[config.mk]
export PLATFORM = ihp-sg13g2
export DESIGN_NAME = inst_mem_loader
export DESIGN_NICKNAME = d
export VERILOG_FILES = /design/src/rtl/inst_mem_loader_pkg.sv /design/src/rtl/inst_mem_loader_array.sv /design/src/rtl/inst_mem_loader.sv
export SDC_FILE = /design/constraint.sdc
export NUM_CORES = 2
export LEC_CHECK = 0
export BUFFER_PORTS_ARGS = -buffer_cell sg13g2_buf_2
export CAP_MARGIN = 20
export CORE_MARGIN = 22
export CORE_UTILIZATION = 25
export DETAILED_ROUTE_END_ITERATION = 10
export GPL_ROUTABILITY_DRIVEN = 0
export PLACE_DENSITY = 0.39
export SYNTH_ARGS = -nofsm -noshare
export SYNTH_HDL_FRONTEND = slang
export SYNTH_SLANG_ARGS = --single-unit
[constraint.sdc]
create_clock -name clk -period 2.5 [get_ports clk]
set_clock_uncertainty 0.2 [all_clocks]
set_input_delay 0.5 -clock clk [delete_from_list [all_inputs] [get_ports clk]]
set_output_delay 0.5 -clock clk [all_outputs]
set_load 0.1 [all_outputs]
[src/rtl/inst_mem_loader_pkg.sv]
// Shared types and constants for the loadable instruction memory.
package inst_mem_pkg;

  typedef enum logic [1:0] {
    CLEAR = 2'd0,
    LOAD  = 2'd1,
    RUN   = 2'd2
  } imem_state_e;

  // Encoding used to fill every word on reset.
  localparam logic [31:0] IMEM_NOP = 32'b00000000000001111000000000000000;

endpackage

[src/rtl/inst_mem_loader_array.sv]
// Simple dual-port RAM: synchronous write port, registered read port with
// read enable. The read register resets to RD_RST_VAL.
module inst_mem_array #(
  parameter int                 DATA_W     = 32,
  parameter int                 ADDR_W     = 6,
  parameter logic [DATA_W-1:0]  RD_RST_VAL = {DATA_W{1'b0}}
) (
  input  logic              clk,
  input  logic              rst,
  input  logic              we,
  input  logic [ADDR_W-1:0] waddr,
  input  logic [DATA_W-1:0] wdata,
  input  logic              re,
  input  logic [ADDR_W-1:0] raddr,
  output logic [DATA_W-1:0] rdata
);

  logic [DATA_W-1:0] mem_r [2**ADDR_W];
  logic [DATA_W-1:0] rdata_r;

  // Storage write port; contents are not reset, the controller clears them.
  always_ff @(posedge clk) begin
    if (we) begin
      mem_r[waddr] <= wdata;
    end
  end

  // Registered read port; holds its value while re is low.
  always_ff @(posedge clk) begin
    if (rst) begin
      rdata_r <= RD_RST_VAL;
    end else if (re) begin
      rdata_r <= mem_r[raddr];
    end
  end

  assign rdata = rdata_r;

endmodule

[src/rtl/inst_mem_loader.sv]
// Loadable instruction memory: clears to NOP after reset, accepts a program
// image over a valid/ready port, then serves registered stallable fetches.
module inst_mem_loader
  import inst_mem_pkg::*;
#(
  parameter int                DATA_W   = 32,
  parameter int                ADDR_W   = 6,
  parameter logic [DATA_W-1:0] NOP_WORD = IMEM_NOP
) (
  input  logic              clk,
  input  logic              rst,
  input  logic              load_valid,
  output logic              load_ready,
  input  logic [DATA_W-1:0] load_data,
  input  logic              load_last,
  input  logic              reload,
  input  logic              fetch_en,
  input  logic [ADDR_W-1:0] fetch_addr,
  output logic [DATA_W-1:0] fetch_data,
  output logic              fetch_valid,
  output logic              busy,
  output logic [ADDR_W:0]   load_count,
  output logic              load_overflow
);

  localparam int             DEPTH   = 2**ADDR_W;
  localparam logic [ADDR_W:0] DEPTH_C = {1'b1, {ADDR_W{1'b0}}};

  imem_state_e       state_r, next_state_s;
  logic [ADDR_W-1:0] clr_ptr_r, wr_ptr_r;
  logic [ADDR_W:0]   load_count_r;
  logic              load_overflow_r, fetch_valid_r, busy_r, load_ready_r;
  logic              busy_s, load_ready_s, handshake_s, room_s;
  logic              we_s, re_s;
  logic [ADDR_W-1:0] waddr_s;
  logic [DATA_W-1:0] wdata_s;

  assign handshake_s = load_valid && load_ready_r;
  assign room_s      = (load_count_r < DEPTH_C);

  // State register.
  always_ff @(posedge clk) begin
    if (rst) begin
      state_r <= CLEAR;
    end else begin
      state_r <= next_state_s;
    end
  end

  // Next-state logic.
  always_comb begin
    next_state_s = state_r;
    case (state_r)
      CLEAR: begin
        if (clr_ptr_r == {ADDR_W{1'b1}}) next_state_s = LOAD;
        else                             next_state_s = CLEAR;
      end
      LOAD: begin
        if (handshake_s && load_last) next_state_s = RUN;
        else                          next_state_s = LOAD;
      end
      RUN: begin
        if (reload) next_state_s = LOAD;
        else        next_state_s = RUN;
      end
      default: next_state_s = CLEAR;
    endcase
  end

  // Output decode: next-cycle flags and RAM port controls.
  always_comb begin
    busy_s       = (next_state_s != RUN);
    load_ready_s = (next_state_s == LOAD);
    we_s         = 1'b0;
    waddr_s      = clr_ptr_r;
    wdata_s      = NOP_WORD;
    re_s         = (state_r == RUN) && fetch_en;
    case (state_r)
      CLEAR: begin
        we_s = !rst;
      end
      LOAD: begin
        if (handshake_s && room_s) begin
          we_s    = !rst;
          waddr_s = wr_ptr_r;
          wdata_s = load_data;
        end else begin
          we_s = 1'b0;
        end
      end
      default: begin
        we_s = 1'b0;
      end
    endcase
  end

  // Pointers, load bookkeeping and registered status outputs.
  always_ff @(posedge clk) begin
    if (rst) begin
      clr_ptr_r       <= {ADDR_W{1'b0}};
      wr_ptr_r        <= {ADDR_W{1'b0}};
      load_count_r    <= {(ADDR_W+1){1'b0}};
      load_overflow_r <= 1'b0;
      fetch_valid_r   <= 1'b0;
      busy_r          <= 1'b1;
      load_ready_r    <= 1'b0;
    end else begin
      fetch_valid_r <= re_s;
      busy_r        <= busy_s;
      load_ready_r  <= load_ready_s;
      if (state_r == CLEAR) begin
        clr_ptr_r <= clr_ptr_r + ADDR_W'(1);
      end
      if (handshake_s) begin
        if (room_s) begin
          wr_ptr_r     <= wr_ptr_r + ADDR_W'(1);
          load_count_r <= load_count_r + (ADDR_W+1)'(1);
        end else begin
          load_overflow_r <= 1'b1;
        end
      end
      // Reload keeps memory contents; only the write bookkeeping restarts.
      if ((state_r == RUN) && reload) begin
        wr_ptr_r        <= {ADDR_W{1'b0}};
        load_count_r    <= {(ADDR_W+1){1'b0}};
        load_overflow_r <= 1'b0;
      end
    end
  end

  inst_mem_array #(
    .DATA_W     (DATA_W),
    .ADDR_W     (ADDR_W),
    .RD_RST_VAL (NOP_WORD)
  ) u_array (
    .clk   (clk),
    .rst   (rst),
    .we    (we_s),
    .waddr (waddr_s),
    .wdata (wdata_s),
    .re    (re_s),
    .raddr (fetch_addr),
    .rdata (fetch_data)
  );

  assign load_ready    = load_ready_r;
  assign fetch_valid   = fetch_valid_r;
  assign busy          = busy_r;
  assign load_count    = load_count_r;
  assign load_overflow = load_overflow_r;

endmodule

==> summary.log <==
INFO  sta            final-hold-violation-count=0
INFO  die            nWellTaps=0
INFO  place          postPlaceCellArea=209000µm²
INFO  global_routing pin_count_of_the_biggest_net_entering_global_routing=17
INFO  synth          post_synth_and_or_nand_nor_area_fraction=11.2%
INFO  cells_and_area area_growth_syn_to_layout=24.6%
INFO  sta            drv_fanout=4
INFO  synth          largest_family_of_logic_cells_by_synthesized_area=compound AO/OA/AOI/OAI gates
INFO  routing        drt_iter0_drc=3324
INFO  synth          synthesized_area_fraction_occupied_by_ao_oa_aoi_and_oai_cells=12.1%
INFO  synth          synth_sequential_area_ratio=56.6%
INFO  run            cap_violations=0
INFO  cells_and_area most_common_cell_after_layout_fill_and_taps_aside=sg13g2_o21ai_1
INFO  critical_path  setup.worst_path.end_class=flip-flop
INFO  clock_tree     numCtsBuffers=333
INFO  die            core.rowCount=225
INFO  global_routing grt_antenna_before_repair=16
INFO  synth          synth_top_flop_cell=sg13g2_dfrbpq_1
INFO  synth          synth-seq-cells=2104
INFO  clock_tree     cts-root-buf=sg13g2_buf_16
INFO  routing        metal4_wirelength=5.62mm
INFO  power_and_ir_drop power_density_of_the_placed_cells=366nW/µm²
INFO  hold_path      hold_path_class=reg2reg
INFO  synth          synthXorXnorAreaFrac=0.143%
INFO  die            fp.dieArea=805000µm²
INFO  cells_and_area finalCoreUtilization=31.3%
INFO  place          io_buffers=86
INFO  sta            grt_setup_unrepaired=false
INFO  die            io-pin-count=87
INFO  routing        dr_wl_metal3=240mm
INFO  clock_tree     clock_tree_from_tritoncts=done
INFO  sta            shortest_clock_period_the_worst_path_allows_after_layout=2570ps
INFO  synth          syn-mean-instance-area=21.1µm²
INFO  routing        detail_route.first_pass.iterations=5
INFO  critical_path  worst_ep_arrival_time=2730ps
INFO  cells_and_area fin_area=227000µm²
INFO  routing        drc=0
INFO  global_routing via_count_of_the_first_global_routing_pass=75200
INFO  sta            final.hold.worst_slack=79.1ps
INFO  sta            postLayoutSetupSlackWorst=-66.7ps
INFO  clock_tree     clock_sinks=2104
INFO  power_and_ir_drop static-leakage-power=32600nW
INFO  critical_path  classification_of_the_worst_setup_path=in2reg
INFO  routing        drt-metal2-wl=257mm
INFO  routing        detailroute.via_count=72100
INFO  critical_path  maximum_fanout_count_along_the_critical_path=8
INFO  clock_tree     cts.reportedPaths.clkPinSlew=30ps
INFO  routing        post_drt_wl_per_cell=41.6µm
INFO  status         outcome=complete, but fails checks
INFO  critical_path  worstSetupStartpointType=input port
INFO  sta            maxClockFrequency=0.390GHz
INFO  routing        finalWirelength=505mm
INFO  die            die_height=897µm
INFO  global_routing wire_length_of_the_first_global_routing_pass=692mm
INFO  sta            layout_worst_path_cycle_share=103%
INFO  place          pre_cts_ws=-715ps
INFO  cells_and_area leading_cell_types_in_the_layout_fill_and_taps_excluded=2116 x sg13g2_o21ai_1, 2104 x sg13g2_tiehi, 2103 x sg13g2_dfrbpq_1, 1828 x sg13g2_nand2_1, 705 x sg13g2_buf_1
INFO  critical_path  critPathRequiredTime=2660ps
INFO  synth          synthesis.instances=8610
INFO  synth          synth.area.mux_share=11.4%
INFO  routing        count_of_antenna_violating_nets_left_after_detailed_routing=0
INFO  die            die_w=897µm
INFO  global_routing groute.usage.overall=7.82%
INFO  clock_tree     clock_latency=510ps
INFO  sta            timing_max_transition_violations_final=0
INFO  place          hpwl=401mm
INFO  routing        vias_per_cell=5.94
INFO  synth          netlist_area=182000µm²
INFO  cells_and_area layout-drive-gt1-share=16.5%
INFO  global_routing grt_overflow=0
INFO  sta            timing.final.setup_violations=157
INFO  power_and_ir_drop irDropWorstVdd=11.3mV
INFO  die            initial_utilization=25.1%
INFO  status         violated_checks=fanout limit, setup timing
INFO  synth          ys_types=32
INFO  cells_and_area n_fill_cell=46800
INFO  clock_tree     clock_tree.buffer_depth=4
INFO  sta            slew_headroom=63.8%
INFO  synth          syn_warnings=1
INFO  cells_and_area design.final.nets=12100
INFO  clock_tree     cts_max_level=6
INFO  sta            slew_at_the_pin_with_the_worst_max_slew_slack=909ps
INFO  die            placeable_core_area=725000µm²
[through the flow]
stage               power (mW)  TNS (ps)  std cells
CTS                       83.2         0      12100
global route              84.8         0      12100
detailed placement        49.2   -118820      11700
global placement          49.2    -86350      11700
floorplan                 48.3         0      10700
finish                    83.0     -3120      12100
[flip-flops by register name (all words and copies together) (netlist names)]
register / count
load_count: 7
wr_ptr_r: 6
load_overflow: 1
state_r: 2
u_array.mem_r: 2048
busy: 1
fetch_valid: 1
u_array.rdata: 32
clr_ptr_r: 6
[timing repair]
item                       4_1_cts  5_1_grt
setup buffers                    3        3
hold endpoints to repair        27        0
pin swaps                        5        6
setup endpoints to repair       65      311
hold buffers                    11        0
resized for setup                3       12
[critical path, cell delays in order]
cell and delay [ps]:
sg13g2_dlygate4sd3_1 340, sg13g2_buf_2 130, sg13g2_nor2b_2 220, sg13g2_nand4_1 210, sg13g2_a221oi_1 380, sg13g2_buf_4 240, sg13g2_nand4_1 120, sg13g2_buf_1 170
sg13g2_buf_2 160, sg13g2_buf_4 140, sg13g2_o21ai_1 90
[logic make-up (layout without fill, tap and decap cells)]
kind of cell,count (synthesis),in the layout
xor gates and xnor gates,18,18
buffers and inverters,981,2405
and+or+nand+nor,2547,2547
muxes,585,585
DFF,2104,2104
other,1,2107
AOI/OAI and AO/OA,2374,2374
[layout make-up]
class / count / area (µm²) / share of cell area [%]
Antenna cell: 3 / 16.3 / 0.00720
Clock buffer: 390 / 17700 / 7.80
Clock inverter: 2 / 10.9 / 0.00480
Inverter: 35 / 191 / 0.0840
Multi-Input combinational cell: 5524 / 63500 / 28.0
Sequential cell: 2104 / 103000 / 45.4
Tie cell: 2104 / 15300 / 6.73
Timing Repair Buffer: 1978 / 27100 / 11.9
[final timing paths]
kind	startpoint	to	slack, ps	cells past startpoint
worst min-delay path	u_array.mem_r[21][24]	u_array.mem_r[21][24]	80	2
worst max-delay path	load_valid	u_array.mem_r[48][28]	-70	11
worst min register to register	u_array.mem_r[21][24]	u_array.mem_r[21][24]	80	2
worst max register to register	state_r[0]	u_array.mem_r[47][30]	150	12
[Yosys cell counts, drive strengths merged (18+ instances only)]
| library cell | n | area share, % |
|---|---|---|
| a21oi | 77 | 0.38 |
| a221oi | 49 | 0.39 |
| a22oi | 125 | 0.74 |
| and2 | 36 | 0.18 |
| buf | 946 | 8.4 |
| dfrbpq | 2104 | 57 |
| inv | 35 | 0.10 |
| mux2 | 76 | 0.76 |
| mux4 | 509 | 11 |
| nand2 | 2165 | 9.3 |
| nand2b | 43 | 0.21 |
| nand3 | 101 | 0.50 |
| nand4 | 38 | 0.23 |
| nor2 | 79 | 0.31 |
| nor2b | 25 | 0.13 |
| nor3 | 26 | 0.13 |
| nor4 | 18 | 0.11 |
| o21ai | 2116 | 11 |
[power breakdown]
group / switching, mW / total, mW / internal, mW
Combinational: 1.47 / 2.83 / 1.35
Clock: 11.5 / 34.1 / 22.6
Sequential: 0.100 / 46.1 / 46.0
[metal layers]
layer,up-vias,GRT usage (%),part of all wire [%]
Metal1,37300,-,-
Metal2,34000,17.8,51
Metal3,747,13.7,48
Metal4,24,0.0297,1.1
Metal5,-,0.114,0.40
(Power assumes the default switching activity.)
